$ cat src/rtl/stopwatch_pkg.sv
// Shared types and constants for the stopwatch controller: FSM state encoding and BCD digit format.
package stopwatch_pkg;

  localparam int BCD_W = 4;
  localparam logic [BCD_W-1:0] BCD_MAX = 4'd9;

  typedef logic [BCD_W-1:0] bcd_t;

  typedef enum logic [1:0] {
    ST_IDLE  = 2'b00,
    ST_RUN   = 2'b01,
    ST_PAUSE = 2'b10,
    ST_HALT  = 2'b11
  } state_t;

  typedef struct packed {
    bcd_t hundreds;
    bcd_t tens;
    bcd_t ones;
  } digits_t;

endpackage

$ cat src/rtl/stopwatch_ctrl_if.sv
// Bundle of request, counter and display signals between the stopwatch controller and its surroundings.
interface stopwatch_ctrl_if;
  import stopwatch_pkg::*;

  logic       start_stop;
  logic       lap_clr;
  bcd_t       ones;
  bcd_t       tens;
  bcd_t       hundreds;
  logic       cnt_en;
  logic       cnt_clr;
  bcd_t       disp_ones;
  bcd_t       disp_tens;
  bcd_t       disp_hundreds;
  logic       lap_frozen;
  logic [1:0] state;
  logic       overflow;

  modport master (
    output start_stop, lap_clr, ones, tens, hundreds,
    input  cnt_en, cnt_clr, disp_ones, disp_tens, disp_hundreds, lap_frozen, state, overflow
  );

  modport slave (
    input  start_stop, lap_clr, ones, tens, hundreds,
    output cnt_en, cnt_clr, disp_ones, disp_tens, disp_hundreds, lap_frozen, state, overflow
  );

endinterface

$ cat src/rtl/stopwatch_ctrl_tick_prescaler.sv
// Free-running divider that yields one tick every TICK_DIV clocks while run is high and holds otherwise.
module tick_prescaler #(
  parameter int TICK_DIV = 100000
) (
  input  logic clk,
  input  logic rst,
  input  logic run,
  input  logic clear,
  output logic tick
);

  localparam int CNT_W = $clog2(TICK_DIV);
  localparam logic [CNT_W-1:0] LAST = CNT_W'(TICK_DIV - 1);

  logic [CNT_W-1:0] count;

  // NOTE: sequential state uses non-blocking assignments so every register samples pre-edge values.
  always_ff @(posedge clk) begin
    if (!rst) begin
      count <= '0;
    end else if (clear) begin
      count <= '0;
    end else if (run) begin
      count <= (count == LAST) ? '0 : count + CNT_W'(1);
    end
  end

  assign tick = run && (count == LAST);

endmodule

$ cat src/rtl/stopwatch_ctrl.sv
// Stopwatch run/pause/lap controller driving an external BCD counter.
// Define STOPWATCH_SATURATE_EN to halt at 999 instead of wrapping.
module stopwatch_ctrl
  import stopwatch_pkg::*;
#(
  parameter int TICK_DIV = 100000
) (
  input logic             clk,
  input logic             rst,
  stopwatch_ctrl_if.slave bus
);

  state_t  state_q, state_d;
  logic    tick;
  logic    clear_req;
  logic    lap_toggle;
  logic    cnt_clr_q;
  logic    lap_frozen_q;
  digits_t lap_q;
  digits_t live;
  logic    at_max;

  assign live   = {bus.hundreds, bus.tens, bus.ones};
  assign at_max = (bus.hundreds == BCD_MAX) && (bus.tens == BCD_MAX) && (bus.ones == BCD_MAX);

  tick_prescaler #(.TICK_DIV(TICK_DIV)) u_prescaler (
    .clk   (clk),
    .rst   (rst),
    .run   (state_q == ST_RUN),
    .clear (clear_req),
    .tick  (tick)
  );

  // NOTE: every output of this block gets a default first, so no path can infer a latch.
  always_comb begin
    state_d    = state_q;
    bus.cnt_en = 1'b0;
    clear_req  = 1'b0;
    lap_toggle = 1'b0;
    case (state_q)
      ST_IDLE: begin
        if (bus.start_stop)   state_d   = ST_RUN;
        else if (bus.lap_clr) clear_req = 1'b1;
      end
      ST_RUN: begin
        if (bus.start_stop)   state_d    = ST_PAUSE;
        else if (bus.lap_clr) lap_toggle = 1'b1;
`ifdef STOPWATCH_SATURATE_EN
        // Saturation outranks a same-cycle pause so the counter can never step past 999.
        if (tick && at_max) state_d    = ST_HALT;
        else                bus.cnt_en = tick;
`else
        bus.cnt_en = tick;
`endif
      end
      ST_PAUSE: begin
        if (bus.start_stop) begin
          state_d = ST_RUN;
        end else if (bus.lap_clr) begin
          state_d   = ST_IDLE;
          clear_req = 1'b1;
        end
      end
      ST_HALT: begin
        if (bus.lap_clr) begin
          state_d   = ST_IDLE;
          clear_req = 1'b1;
        end
      end
      default: state_d = ST_IDLE;
    endcase
  end

  // NOTE: lap registers are reset so a stale lap can never be shown after power-up.
  always_ff @(posedge clk) begin
    if (!rst) begin
      state_q      <= ST_IDLE;
      cnt_clr_q    <= 1'b1;
      lap_frozen_q <= 1'b0;
      lap_q        <= '0;
    end else begin
      state_q   <= state_d;
      cnt_clr_q <= clear_req;
      if (clear_req) begin
        lap_frozen_q <= 1'b0;
      end else if (lap_toggle) begin
        lap_frozen_q <= !lap_frozen_q;
        if (!lap_frozen_q) lap_q <= live;
      end
    end
  end

  assign bus.cnt_clr       = cnt_clr_q;
  assign bus.lap_frozen    = lap_frozen_q;
  assign bus.state         = state_q;
  assign bus.disp_hundreds = lap_frozen_q ? lap_q.hundreds : bus.hundreds;
  assign bus.disp_tens     = lap_frozen_q ? lap_q.tens     : bus.tens;
  assign bus.disp_ones     = lap_frozen_q ? lap_q.ones     : bus.ones;

`ifdef STOPWATCH_SATURATE_EN
  assign bus.overflow = (state_q == ST_HALT);
`else
  assign bus.overflow = 1'b0;
`endif

endmodule

$ cat src/flat_wrapper.sv
// flat-port wrapper written by rule: the top's interface ports become plain ports
module stopwatch_ctrl_flat import stopwatch_pkg::*;
#(
  parameter int TICK_DIV = 100000
)
  (clk, rst, bus_start_stop, bus_lap_clr, bus_ones, bus_tens, bus_hundreds, bus_cnt_en, bus_cnt_clr, bus_disp_ones, bus_disp_tens, bus_disp_hundreds, bus_lap_frozen, bus_state, bus_overflow);
  stopwatch_ctrl_if bus_i ();
  input logic clk;
  input logic rst;
  input wire logic [$bits(bus_i.start_stop)-1:0] bus_start_stop;
  input wire logic [$bits(bus_i.lap_clr)-1:0] bus_lap_clr;
  input wire logic [$bits(bus_i.ones)-1:0] bus_ones;
  input wire logic [$bits(bus_i.tens)-1:0] bus_tens;
  input wire logic [$bits(bus_i.hundreds)-1:0] bus_hundreds;
  output wire logic [$bits(bus_i.cnt_en)-1:0] bus_cnt_en;
  output wire logic [$bits(bus_i.cnt_clr)-1:0] bus_cnt_clr;
  output wire logic [$bits(bus_i.disp_ones)-1:0] bus_disp_ones;
  output wire logic [$bits(bus_i.disp_tens)-1:0] bus_disp_tens;
  output wire logic [$bits(bus_i.disp_hundreds)-1:0] bus_disp_hundreds;
  output wire logic [$bits(bus_i.lap_frozen)-1:0] bus_lap_frozen;
  output wire logic [$bits(bus_i.state)-1:0] bus_state;
  output wire logic [$bits(bus_i.overflow)-1:0] bus_overflow;
  assign bus_i.start_stop = bus_start_stop;
  assign bus_i.lap_clr = bus_lap_clr;
  assign bus_i.ones = bus_ones;
  assign bus_i.tens = bus_tens;
  assign bus_i.hundreds = bus_hundreds;
  assign bus_cnt_en = bus_i.cnt_en;
  assign bus_cnt_clr = bus_i.cnt_clr;
  assign bus_disp_ones = bus_i.disp_ones;
  assign bus_disp_tens = bus_i.disp_tens;
  assign bus_disp_hundreds = bus_i.disp_hundreds;
  assign bus_lap_frozen = bus_i.lap_frozen;
  assign bus_state = bus_i.state;
  assign bus_overflow = bus_i.overflow;
  stopwatch_ctrl #(.TICK_DIV(TICK_DIV)) u_core (.clk(clk), .rst(rst), .bus(bus_i));
endmodule
$ cat config.mk
export PLATFORM = ihp-sg13g2
export DESIGN_NAME = stopwatch_ctrl_flat
export DESIGN_NICKNAME = d
export VERILOG_FILES = /design/src/rtl/stopwatch_pkg.sv /design/src/rtl/stopwatch_ctrl_if.sv /design/src/rtl/stopwatch_ctrl_tick_prescaler.sv /design/src/rtl/stopwatch_ctrl.sv /design/src/flat_wrapper.sv
export SDC_FILE = /design/constraint.sdc
export NUM_CORES = 1
export LEC_CHECK = 0
export ABC_AREA = 1
export BUFFER_PORTS_ARGS = -buffer_cell sg13g2_buf_2
export CAP_MARGIN = 10
export CORE_MARGIN = 25
export CORE_UTILIZATION = 55
export DETAILED_ROUTE_END_ITERATION = 16
export PLACE_DENSITY = 0.78
export SLEW_MARGIN = 20
export SYNTH_ARGS = -nofsm -noshare
export SYNTH_HDL_FRONTEND = slang
export SYNTH_SLANG_ARGS = --single-unit
$ cat constraint.sdc
create_clock -name clk -period 1.5 [get_ports clk]
set_input_delay 0.15 -clock clk [delete_from_list [all_inputs] [get_ports clk]]
set_output_delay 0.15 -clock clk [all_outputs]
set_load 0.005 [all_outputs]
$ cat ihp-sg13g2_excerpts/config.mk
# Some lines of ihp-sg13g2/config.mk
# A value set with ?= is a default, which the design's own settings replace.
export DONT_USE_CELLS += \
sg13g2_lgcp_1 \
sg13g2_sighold \
sg13g2_slgcp_1 \
sg13g2_dfrbp_2
export MIN_ROUTING_LAYER    ?= Metal2
export MAX_ROUTING_LAYER    ?= Metal5
$ cat ihp-sg13g2_excerpts/tech.lef
# Some lines of ihp-sg13g2/lef/sg13g2_tech.lef
LAYER Metal1
  TYPE ROUTING ;
  DIRECTION HORIZONTAL ;
  PITCH 0.42 ;
  WIDTH 0.16 ;
END Metal1
LAYER Metal2
  TYPE ROUTING ;
  DIRECTION VERTICAL ;
  PITCH 0.48 ;
  WIDTH 0.20 ;
END Metal2
LAYER Metal3
  TYPE ROUTING ;
  DIRECTION HORIZONTAL ;
  PITCH 0.42 ;
  WIDTH 0.20 ;
END Metal3
LAYER Metal4
  TYPE ROUTING ;
  DIRECTION VERTICAL ;
  PITCH 0.48 ;
  WIDTH 0.20 ;
END Metal4
LAYER Metal5
  TYPE ROUTING ;
  DIRECTION HORIZONTAL ;
  PITCH 0.42 ;
  WIDTH 0.20 ;
END Metal5
# Some lines of ihp-sg13g2/lef/sg13g2_stdcell.lef
SITE CoreSite
  CLASS CORE ;
  SIZE 0.48 BY 3.78 ;
END CoreSite
$ cat ihp-sg13g2_excerpts/setRC.tcl
# Some lines of ihp-sg13g2/setRC.tcl
# Resistance in kohm and capacitance in pF, per um of wire. Final timing uses extracted values instead.
set_layer_rc -layer Metal2 -resistance 2.53519E-03 -capacitance 1.69121E-04
set_layer_rc -layer Metal3 -resistance 1.54329E-03 -capacitance 1.82832E-04
set_layer_rc -layer Metal4 -resistance 6.31424E-04 -capacitance 1.66454E-04
set_layer_rc -layer Metal5 -resistance 6.84051E-04 -capacitance 8.57431E-05
set_wire_rc -signal -resistance 2.07259E-03 -capacitance 1.73072E-04
set_wire_rc -clock -resistance 2.48603E-03 -capacitance 1.44812E-04
$ cat ihp-sg13g2_excerpts/cells.lib
/* An excerpt, not the whole library; the values are those that the flow read. Cells: for some kinds
   of gate, the type with the most total area after synthesis of run 1. Some cells of the worst
   setup path after layout of run 1 are included. Delay tables are given for some arcs of that path,
   cut to the rows and columns near its slews and loads. Further tables are examples, with their
   first few index points only. Everything else is left out. */
/* ihp-sg13g2/lib/sg13g2_stdcell_typ_1p20V_25C.lib */
library (sg13g2_stdcell_typ_1p20V_25C) {
  delay_model : table_lookup;
  capacitive_load_unit (1,pf);
  leakage_power_unit : "1pW";
  time_unit : "1ns";
  voltage_unit : "1V";
  nom_temperature : 25;
  nom_voltage : 1.2;
  operating_conditions (sg13g2_stdcell_typ_1p20V_25C) {
    process : 1;
    temperature : 25;
    voltage : 1.2;
  }
  lu_table_template (TIMING_DELAY_7x7ds1) {
    variable_1 : input_net_transition;
    variable_2 : total_output_net_capacitance;
  }
  power_lut_template (passive_POWER_7x1ds1) {
    variable_1 : input_transition_time;
  }
  cell (sg13g2_a21oi_1) {
    area : 9.072;
    cell_leakage_power : 114.477;
    pin (Y) {
      direction : "output";
      function : "!((A1*A2)+B1)";
    }
    pin (A1) {
      direction : "input";
      capacitance : 0.00301392;
    }
    pin (A2) {
      direction : "input";
      capacitance : 0.00304949;
    }
    pin (B1) {
      direction : "input";
      capacitance : 0.00287829;
    }
  }
  cell (sg13g2_buf_1) {
    area : 7.2576;
    pin (X) {
      direction : "output";
      function : "A";
      timing () {
        related_pin : "A";
        timing_sense : positive_unate;
        timing_type : combinational;
        cell_fall (TIMING_DELAY_7x7ds1) {
          index_1 ("0.0966, 0.174");
          index_2 ("0.001, 0.0234, 0.039");
          values ( \
            "0.0854813, 0.142136, 0.177085", \
            "0.105421, 0.163464, 0.198522" \
          );
        }
      }
    }
    pin (A) {
      direction : "input";
      capacitance : 0.00226339;
    }
  }
  cell (sg13g2_dfrbpq_1) {
    area : 48.9888;
    cell_leakage_power : 510.516;
    pin (Q) {
      direction : "output";
      function : "IQ";
      timing () {
        related_pin : "CLK";
        timing_sense : non_unate;
        timing_type : rising_edge;
        cell_fall (TIMING_DELAY_7x7ds1) {
          index_1 ("0.0186, 0.0966, 0.174");
          index_2 ("0.0234, 0.039");
          values ( \
            "0.209118, 0.243731", \
            "0.246853, 0.281603", \
            "0.272107, 0.306819" \
          );
        }
      }
    }
    pin (CLK) {
      direction : "input";
      capacitance : 0.00276968;
      internal_power () {
        rise_power (passive_POWER_7x1ds1) {
          index_1 ("0.0186, 0.0966, 0.174");
          values ( \
            "0.0110468, 0.0106605, 0.0106869" \
          );
        }
      }
    }
    pin (D) {
      direction : "input";
      capacitance : 0.00141962;
    }
    pin (RESET_B) {
      direction : "input";
      capacitance : 0.00508666;
    }
    ff (IQ,IQN) {
      clear : "RESET_B'";
      clocked_on : "CLK";
      next_state : "D";
    }
  }
  cell (sg13g2_inv_1) {
    area : 5.4432;
    cell_leakage_power : 63.0032;
    pin (Y) {
      direction : "output";
      function : "!(A)";
    }
    pin (A) {
      direction : "input";
      capacitance : 0.00286745;
    }
  }
  cell (sg13g2_inv_4) {
    area : 10.8864;
    pin (Y) {
      direction : "output";
      function : "!(A)";
      timing () {
        related_pin : "A";
        timing_sense : negative_unate;
        timing_type : combinational;
        cell_rise (TIMING_DELAY_7x7ds1) {
          index_1 ("0.0186, 0.0966, 0.174");
          index_2 ("0.001, 0.0936");
          values ( \
            "0.01671, 0.0844096", \
            "0.031066, 0.126824", \
            "0.0379709, 0.16034" \
          );
        }
      }
    }
    pin (A) {
      direction : "input";
      capacitance : 0.0112211;
    }
  }
  cell (sg13g2_nand2_2) {
    area : 10.8864;
    pin (Y) {
      direction : "output";
      function : "!(A*B)";
      timing () {
        related_pin : "A";
        timing_sense : negative_unate;
        timing_type : combinational;
        cell_fall (TIMING_DELAY_7x7ds1) {
          index_1 ("0.0186, 0.0966, 0.174");
          index_2 ("0.001, 0.0468");
          values ( \
            "0.027759, 0.128487", \
            "0.0486642, 0.169885", \
            "0.0604594, 0.205843" \
          );
        }
      }
    }
    pin (A) {
      direction : "input";
      capacitance : 0.00559162;
    }
    pin (B) {
      direction : "input";
      capacitance : 0.00571313;
    }
  }
  cell (sg13g2_nor2_1) {
    area : 7.2576;
    cell_leakage_power : 82.9235;
    pin (Y) {
      direction : "output";
      function : "!(A+B)";
    }
    pin (A) {
      direction : "input";
      capacitance : 0.00304068;
    }
    pin (B) {
      direction : "input";
      capacitance : 0.00291906;
    }
  }
  cell (sg13g2_nor3_1) {
    area : 9.072;
    pin (Y) {
      direction : "output";
      function : "!(A+B+C)";
      timing () {
        related_pin : "C";
        timing_sense : negative_unate;
        timing_type : combinational;
        cell_rise (TIMING_DELAY_7x7ds1) {
          index_1 ("0.0186, 0.0966, 0.174");
          index_2 ("0.001, 0.0234, 0.039");
          values ( \
            "0.05497, 0.255903, 0.392517", \
            "0.079928, 0.28532, 0.42247", \
            "0.0963977, 0.315647, 0.452484" \
          );
        }
      }
    }
    pin (A) {
      direction : "input";
      capacitance : 0.00301098;
    }
    pin (B) {
      direction : "input";
      capacitance : 0.00302226;
    }
    pin (C) {
      direction : "input";
      capacitance : 0.00289876;
    }
  }
}
-- Word-level counts from Yosys, hierarchy flattened
Cells that the tools add are included.
- flip-flop bits (word level): 33
- output and inout bits: 18
- add/sub/neg operators: 1
- equality and inequality tests: 6
- mux-type cells: 14
- bitwise gates (word level): 3
- reductions and logical operators: 7
- operator list (cell ; count):
    17-bit by 1-bit adder with 17-bit output, second input constant ; 1
    17-bit equality test, second input constant ; 1
    17-bit 2-to-1 mux ; 1
    4-bit 2-to-1 mux ; 3
    2-bit 2-to-1 mux ; 4
    2-bit one-hot mux with 4 select lines ; 1
    2-bit equality test, second input constant ; 2
    1-bit 2-to-1 mux ; 4
    2-bit != test, second input constant ; 2
    2-bit OR reduction ; 2
    1-bit inverter ; 3
    3-bit AND reduction ; 1
    2-bit by 1-bit equality test with 1-bit output, second input constant ; 1
    2-bit zero test ; 1
    1-bit one-hot mux with 2 select lines ; 1
    2-bit AND reduction ; 1
    1-bit logical AND ; 1
    1-bit zero test ; 1

-- Longest topological paths before layout
Gate-level depths: netlist of run 1.
- depth after elaboration: 5
- gate-level depth with buffers: 10
- gate-level depth less buffers: 10

-- Cells and area by module
A second synthesis of run 1 with hierarchy kept.
- cell total of the unflattened synthesis: 239
- area total of the unflattened synthesis: 3293.1 um2
- by module, submodules not included (module ; times used ; cells an instance ; area an instance (um2) ; sequential area each (um2)):
    stopwatch_ctrl ; 1 ; 134 ; 1754.5 ; 783.8
    tick_prescaler ; 1 ; 105 ; 1538.6 ; 832.8

-- Least setup slack after synthesis of run 1
OpenSTA, ideal clock, no wires.
- path type: register -> register
- from: register u_core.state_q[1], in the netlist u_core.bus.state[1]
- to: register u_core.u_prescaler.count[16]
- library setup time: 119 ps
- arrival time: 1034 ps
- required time: 1381 ps
- slack: 347 ps
- stages on the path, launching flop included: 11
- path buffers: 0
- clock period less this slack: 1153 ps
- cell sequence: dfrbpq_1 > inv_4 > nand2_2 > nor2_2 > nand3_1 > nor3_2 > nand3_1 > nor2b_2 > nand2_2 > nand2_2 > nor2b_2
- longest elaborated chain between the ends: 4
- elaborated cells on any way between the ends: 7
- classes of those cells: eq/ne: 3; mux: 1; reduce/logical: 3
- ends and longest elaborated chain (element ; RTL line ; text):
    from (decl) ; stopwatch_ctrl.sv:13 ; state_t state_q, state_d;
    from (signal assigned) ; stopwatch_ctrl.sv:82 ; state_q <= state_d;
    2-bit equality test / 2-bit zero test (equally long branches) ; stopwatch_ctrl.sv:40 ; case (state_q)
    2-bit OR reduction (no line) ; - ;
    1-bit one-hot mux with 2 select lines ; stopwatch_ctrl.sv:40 ;
    2-bit OR reduction (no line) ; - ;
    to (signal assigned) ; stopwatch_ctrl_tick_prescaler.sv:24 ; count <= (count == LAST) ? '0 : count + CNT_W'(1);
    to (decl) ; stopwatch_ctrl_tick_prescaler.sv:15 ; logic [CNT_W-1:0] count;
Parallel ways exist; a longest one is shown, timed or not.
A chain may end at the register's enable or synchronous reset.

-- Worst setup path after layout of run 1
- from: register u_core.state_q[1], in the netlist u_core.bus.state[1]
- to: register u_core.lap_q[9] (netlist bit)
- longest elaborated chain between the ends: 5
- elaborated cells on any way between the ends: 9
- classes of those cells: eq/ne: 3; mux: 2; bitwise: 1; reduce/logical: 3
- ends and longest elaborated chain (element ; RTL line ; text):
    2-bit equality test / 2-bit zero test (equally long branches) ; stopwatch_ctrl.sv:40 ;
    2-bit OR reduction (no line) ; - ;
    1-bit one-hot mux with 2 select lines ; stopwatch_ctrl.sv:40 ;
    1-bit inverter (no line) ; - ;
    3-bit AND reduction (no line) (*) ; - ;
    to (signal assigned) ; stopwatch_ctrl.sv:88 ; if (!lap_frozen_q) lap_q <= live;
    to (decl) ; stopwatch_ctrl.sv:19 ; digits_t lap_q;
Every way passes the cells marked *; elsewhere a longest branch is shown, timed or not.

-- The excerpt's cells in the synthesized netlist of run 1
- cells by type (cell type ; count ; total area (um2)):
    dfrbpq_1 ; 33 ; 1616.6
    a21oi_1 ; 28 ; 254.0
    nor2_1 ; 35 ; 254.0
    inv_1 ; 36 ; 196.0
    nor3_1 ; 15 ; 136.1
    buf_1 ; 8 ; 58.1
    nand2_2 ; 3 ; 32.7
    inv_4 ; 1 ; 10.9
    other types (15) ; 50 ; 462.7
    total ; 209 ; 3021.0

-- Cell delays on the worst setup path of the routed design of run 1
With extracted wires. A load is pins plus wire; the timer also models wire resistance, so a delay can differ from the table's value at that load.
- path type: register -> register
- launch clock arrival: 0.2126 ns
- arcs (cell type ; arc ; edges ; wire delay to the input (ns) ; input transition (ns) ; fanout ; output load (pF) ; cell delay (ns) ; arrival at the output (ns)):
    dfrbpq_1 ; CLK -> Q ; rise -> fall ; 0.0000 ; 0.0381 ; 4 ; 0.0254 ; 0.2228 ; 0.4354
    inv_4 ; A -> Y ; fall -> rise ; 0.0003 ; 0.0837 ; 1 ; 0.0062 ; 0.0338 ; 0.4695
    nand2_2 ; A -> Y ; rise -> fall ; 0.0000 ; 0.0258 ; 6 ; 0.0273 ; 0.0884 ; 0.5579
    nor3_1 ; C -> Y ; fall -> rise ; 0.0002 ; 0.0956 ; 2 ; 0.0071 ; 0.1351 ; 0.6933
    nor2b_1 ; B_N -> Y ; rise -> rise ; 0.0000 ; 0.1309 ; 3 ; 0.0134 ; 0.1880 ; 0.8813
    inv_1 ; A -> Y ; rise -> fall ; 0.0001 ; 0.1314 ; 8 ; 0.0359 ; 0.1656 ; 1.0470
    buf_1 ; A -> X ; fall -> fall ; 0.0003 ; 0.1313 ; 8 ; 0.0297 ; 0.1657 ; 1.2130
    buf_1 ; A -> X ; fall -> fall ; 0.0002 ; 0.0984 ; 2 ; 0.0073 ; 0.1019 ; 1.3150
    a21oi_1 ; A2 -> Y ; fall -> rise ; 0.0001 ; 0.0338 ; 1 ; 0.0042 ; 0.0790 ; 1.3941
- arrival time: 1.3942 ns
- required time: 1.5888 ns
- slack: 0.1946 ns

==> results.md, run 1 <==
* First-pass GRT wire length at 8500 um
* Initial core utilization at 57.3%
* Final-report setup violation count at 0
* Multiplexer share of the synthesized area at 0%
* Clock buffer depth at 2
* Seq cells post-synth at 33
* F_max at 766 MHz
* Combinational power share at 6.2%
* Clk_skew at 0.00355 ns
* Core area at 5270 um2
* Total track usage at 4.90%
* Mean area per synthesized cell at 14.5 um2
* Flop pwr share at 68.5%
* Global route overflow at 0
* Rows at 19
* Largest family of logic cells by synthesized area: simple AND/OR/NAND/NOR gates
* Crit path launch type: flip-flop
* Sw frac at 16.3%
* PwrDens at 478 nW/um2
* Clk Latency, worst-skew pair at 0.22 ns
* Placed Cells at 275
* Max_slew headroom at 92.4%
* Placer congestion estimate at 0.485
* Register area share after synthesis at 53.5%
* Fin Setup TNS at 0 ns
* Vias/cell at 4.83
* Initial antenna violation count at 0
* Compound-Gate Fraction of Synth Area at 13.1%
* Horiz. Die Dim at 124 um
* Sw Pwr at 290 uW
* WS Path Type: flip-flop to flip-flop
* Crit path required time at 1.59 ns
* Final WL at 5160 um
* CTS tree: done
* TritonCTS Buffers at 9
* Worst ir drop on vdd at 0.00409 V
* Simple-Gate Fraction of Synth Area at 23.7%
* Post-CTS sizing at 0
* Die ar. at 15400 um2
* Synth Instances at 209
* Pre-antenna DRT Iters at 4
* Max Cap Viol at 0
* Pins over their fanout limit at 0
* Share of cells above drive strength 1 at 17.2%
* Clock Sinks at 33
* Hold crit path type: input pin to flip-flop
* Largest net degree at the start of global routing at 9
* Status: completed
* Final Non-Filler Cells at 291
* CTS root buf: buf_4
* Count of cell types in the netlist at 23
* I/O Buffers at 32
* CTS H-tree lvls at 3
* Post-synthesis instance area at 3020 um2
* Post-route DRC violation count at 0
* CTS Hold Buffers Added at 0
* Clock Pin Slew Worst Setup and Hold Paths at 0.04 ns
* DP Wirelength at 4190 um
* Pint at 1.49 mW
* Clock Power Share at 25.3%
* Crit path max fanout at 8
* Area added between synthesis and finish at 23.4%
* R2R setup slack at 0.19 ns
* Initial drt markers at 47
* Tapcells at 0
* Setup Fix Bufs, Post-CTS at 0
* Die Span Y at 124 um
* Total inserted antenna cells at 0
* Vias in the first global route at 1498
* XOR/XNOR Fraction of Synth Area at 0.480%
* Slew @ Worst Pin at 0.190 ns
* Fin. max-slew vios at 0
* Fin crit share at 87.0%
* Routed vias at 1406
* I/O pin total at 34
* Unrepaired setup endpoints after global routing: false
* Dpl ws at 0.203 ns
* # nets final at 302
* Filler Cell Count at 279
* Final hold vios at 0
* Worst EP arrival at 1.39 ns
* Post-route ant nets at 0
* DR WL/cell at 17.7 um
* PnR worst setup slack at 0.195 ns
* Yosys warnings at 1
* Tmin final at 1.31 ns
* Critical path capture point type: flip-flop
* Pleak at 108 nW
## through the flow
step,hold WS (ns),cell area [um2],power [mW],util (%)
2_1_floorplan,0.237,3250,1.29,-
3_3_place_gp,0.282,3560,1.34,67.5
3_5_place_dp,0.284,3560,1.34,67.5
4_1_cts,0.121,3730,1.79,70.7
5_1_grt,0.131,3730,1.85,70.7
6_report,0.126,3730,1.78,70.7
## flip-flops by register name, summed over array words and instances (netlist names)
register / count
u_core.bus.state: 2
u_core.u_prescaler.count: 17
u_core.lap_q: 12
u_core.bus.lap_frozen: 1
u_core.bus.cnt_clr: 1
## routing by layer
layer   routed length [um]  vias up  track usage, %
Metal5                   0        -               0
Metal2                2970      575            13.0
Metal4                  88        0               0
Metal1                   -      815               -
Metal3                2100       16            7.27
## Yosys cell counts, drive strengths merged
master	number	share of area, %
inv	37	6.8
nor2	37	9.1
dfrbpq	33	54
a21oi	28	8.4
nand2	17	4.4
nor3	16	5.0
o21ai	14	4.2
buf	8	1.9
nand3	5	1.5
nor2b	4	1.4
nor4	3	1.1
a221oi	1	0.48
and2	1	0.30
and3	1	0.42
nand2b	1	0.30
tiehi	1	0.24
tielo	1	0.24
xor2	1	0.48
## path summary, 6_finish.rpt
kind                            start                to  cells past startpoint
setup reg to reg  u_core.bus.state[1]   u_core.lap_q[9]                      8
hold reg to reg       u_core.lap_q[2]   u_core.lap_q[2]                      2
setup / recovery  u_core.bus.state[1]   u_core.lap_q[9]                      8
hold / removal        bus_hundreds[2]  u_core.lap_q[10]                      3
## power groups by stage
stage	Clock, mW	Combinational, mW	Sequential, mW
floorplan	0	0.0589	1.23
global placement	0	0.108	1.23
detailed placement	0	0.110	1.23
CTS	0.463	0.111	1.22
global route	0.499	0.128	1.22
finish	0.450	0.111	1.22
## worst max-delay path, stage by stage, from the launching register on
cell      delay (ns)
dfrbpq_1        0.22
inv_4           0.03
nand2_2         0.09
nor3_1          0.14
nor2b_1         0.19
inv_1           0.17
buf_1           0.17
buf_1           0.10
a21oi_1         0.08
## cell families after synthesis
logic type,count (synthesis)
buffers and inverters,45
other,2
xor gates and xnor gates,1
DFF,33
AOI/OAI and AO/OA,43
and+or+nand+nor,85
## area by class of cell
type                       count  area, um2  share of cell area [%]
tie                           34        247                    6.62
multi-input combinational    129       1120                    30.2
sequential                    33       1620                    43.4
inverter                      37        207                    5.55
clock buffer                   9        131                    3.51
timing repair buffer          42        363                    9.74
clock inverter                 7       38.1                    1.02
## cells in the final DEF, fill, tap and decap left out, types with 2 or more instances in the layout
cell type,netlist,routed
nor2b_1,2,2
buf_1,8,10
dfrbpq_1,33,33
a21oi_1,28,28
o21ai_1,14,14
buf_4,0,9
inv_1,36,43
nand2_2,3,3
buf_2,0,32
nor2_2,2,2
nor2_1,35,35
nor4_1,3,3
nor2b_2,2,2
nand2_1,14,14
nor3_1,15,15
tiehi,1,33
nand3_1,5,5
(Power assumes the default switching activity.)
==> inputs of run 2 (changes only) <==
==> constraint.sdc (replaced) <==
create_clock -name clk -period 1.5 [get_ports clk]
set_input_delay 0.3 -clock clk [delete_from_list [all_inputs] [get_ports clk]]
set_output_delay 0.3 -clock clk [all_outputs]
set_load 0.005 [all_outputs]
==> run 2 against run 1 <==
Compared with the run above: critical path depth decreased by 3; setup slack got worse by 0.049 ns; die area unchanged; count of clock-buffer cells in the layout unchanged; design area increased by 0.39%; worst hold slack improved by 0.15 ns; sequential cell count unchanged; power decreased by 0.18%; wire length decreased by 1.4%; combinational power about the same; largest cell class unchanged; largest power group unchanged.
==> results.md, run 2 (same netlist as run 1, synthesis figures left out) <==
* Status: completed
* Max FFs per register at 17
* Final hold vios at 0
* Worst reg2reg startpoint: u_core.bus.state[0]
* Critical path capture point type: output pin
* Clock Pin Slew Worst Setup and Hold Paths at 0.04 ns
* CTS root buf: buf_4
* Final-report setup violation count at 0
* Tmin final at 1.35 ns
* Share of cells above drive strength 1 at 17.1%
* Clk_skew at 0.00493 ns
* Worst EP arrival at 1.05 ns
* Worst ir drop on vdd at 0.00470 V
* Crit path max fanout at 6
* Tapcells at 0
* Initial drt markers at 60
* Crit path required time at 1.20 ns
* CP Cell Sequence: nand2_2 -> nor3_1 -> nand2_1 -> nor4_1 -> buf_2
* CTS tree: done
* Max Cap Viol at 0
* HP Start: rst
* Largest net degree at the start of global routing at 9
* Horiz. Die Dim at 124 um
* Fin. max-slew vios at 0
* Critical-path top delay cell: dfrbpq_1
* Placer congestion estimate at 0.487
* Vias/cell at 4.90
* Fin crit share at 90.3%
* PnR Total Power at 1.78 mW
* Crit path launch type: flip-flop
* Vias in the first global route at 1507
* Post-route DRC violation count at 0
* Slew @ Worst Pin at 0.187 ns
* Area added between synthesis and finish at 23.8%
* Pre-antenna DRT Iters at 4
* Initial antenna violation count at 0
* Routed vias at 1437
* Core area at 5270 um2
* PnR worst setup slack at 0.145 ns
* Pleak at 107 nW
* Die Span Y at 124 um
* Max_slew headroom at 92.6%
* Utilization after layout at 70.9%
* PwrDens at 475 nW/um2
* Total track usage at 4.93%
* Biggest register: u_core.u_prescaler.count
* Rows at 19
* Commonest non-fill, non-tap cell in the layout: inv_1
* Most frequent cells in the layout: 43 x inv_1, 35 x nor2_1, 33 x dfrbpq_1, 33 x tiehi, 32 x buf_2
* Post-CTS sizing at 0
* I/O pin total at 34
* First-pass GRT wire length at 8650 um
* Total inserted antenna cells at 0
* Hold crit path type: input pin to flip-flop
* DP Wirelength at 4190 um
* Clock Sinks at 33
* Post-route ant nets at 0
* Max incr delay on CP at 0.23 ns
* DR WL/cell at 17.4 um
* Fin Setup TNS at 0 ns
* Setup Fix Bufs, Post-CTS at 0
* Final WL at 5090 um
* Clk Latency, worst-skew pair at 0.22 ns
* Global route overflow at 0
* CTS H-tree lvls at 3
* Die ar. at 15400 um2
* Pins over their fanout limit at 0
* Initial core utilization at 57.3%
* Unrepaired setup endpoints after global routing: false
* Clock buffer depth at 2
* WS Path Type: flip-flop to output pin
* F_max at 738 MHz
* # nets final at 304
* Worst hold slack at 0.274 ns
* Worst setup path startpoint: u_core.bus.state[0]
* I/O Buffers at 32
* CTS Hold Buffers Added at 0
* TritonCTS Buffers at 9
* Dpl ws at 0.241 ns
==> run 2: final timing paths <==
check | depth (start not counted) | slack, ns | endpoint
worst min register to register | 2 | 0.29 | u_core.lap_q[2]
worst min-delay path | 3 | 0.27 | u_core.lap_q[2]
worst max-delay path | 5 | 0.15 | bus_cnt_en
worst max register to register | 9 | 0.27 | u_core.u_prescaler.count[14]
==> run 2: critical path: cells and delay by family, from the launching register on <==
kind / cells / cell delay, ns
buffers and inverters: 1 / 0.13
DFF: 1 / 0.23
and+or+nand+nor: 4 / 0.49
==> run 2: final cells by class <==
| cell class | instances | area, um2 |
|---|---|---|
| timing repair buffer | 44 | 377 |
| inverter | 37 | 207 |
| clock buffer | 9 | 131 |
| multi-input combinational | 129 | 1120 |
| clock inverter | 7 | 38.1 |
| sequential | 33 | 1620 |
| fill | 279 | 1530 |
| tie | 34 | 247 |
==> run 2: routing by layer <==
metal   track usage, %  vias up  wire [um]
Metal1               -      820          -
Metal2            13.1      602       2870
Metal3            7.30       15       2160
Metal4               0        0         63
Metal5               0        -          0
==> run 2: power by group <==
group | internal (mW) | switching, mW
combinational | 0.0444 | 0.0666
clock | 0.233 | 0.213
sequential | 1.21 | 0.00662
total | 1.49 | 0.286
==> run 2: metrics by stage <==
step,instances,area (um2)
after floorplan,241,3250
after global placement,277,3570
after detailed placement,277,3570
after CTS,293,3740
after global routing,293,3740
final,293,3740
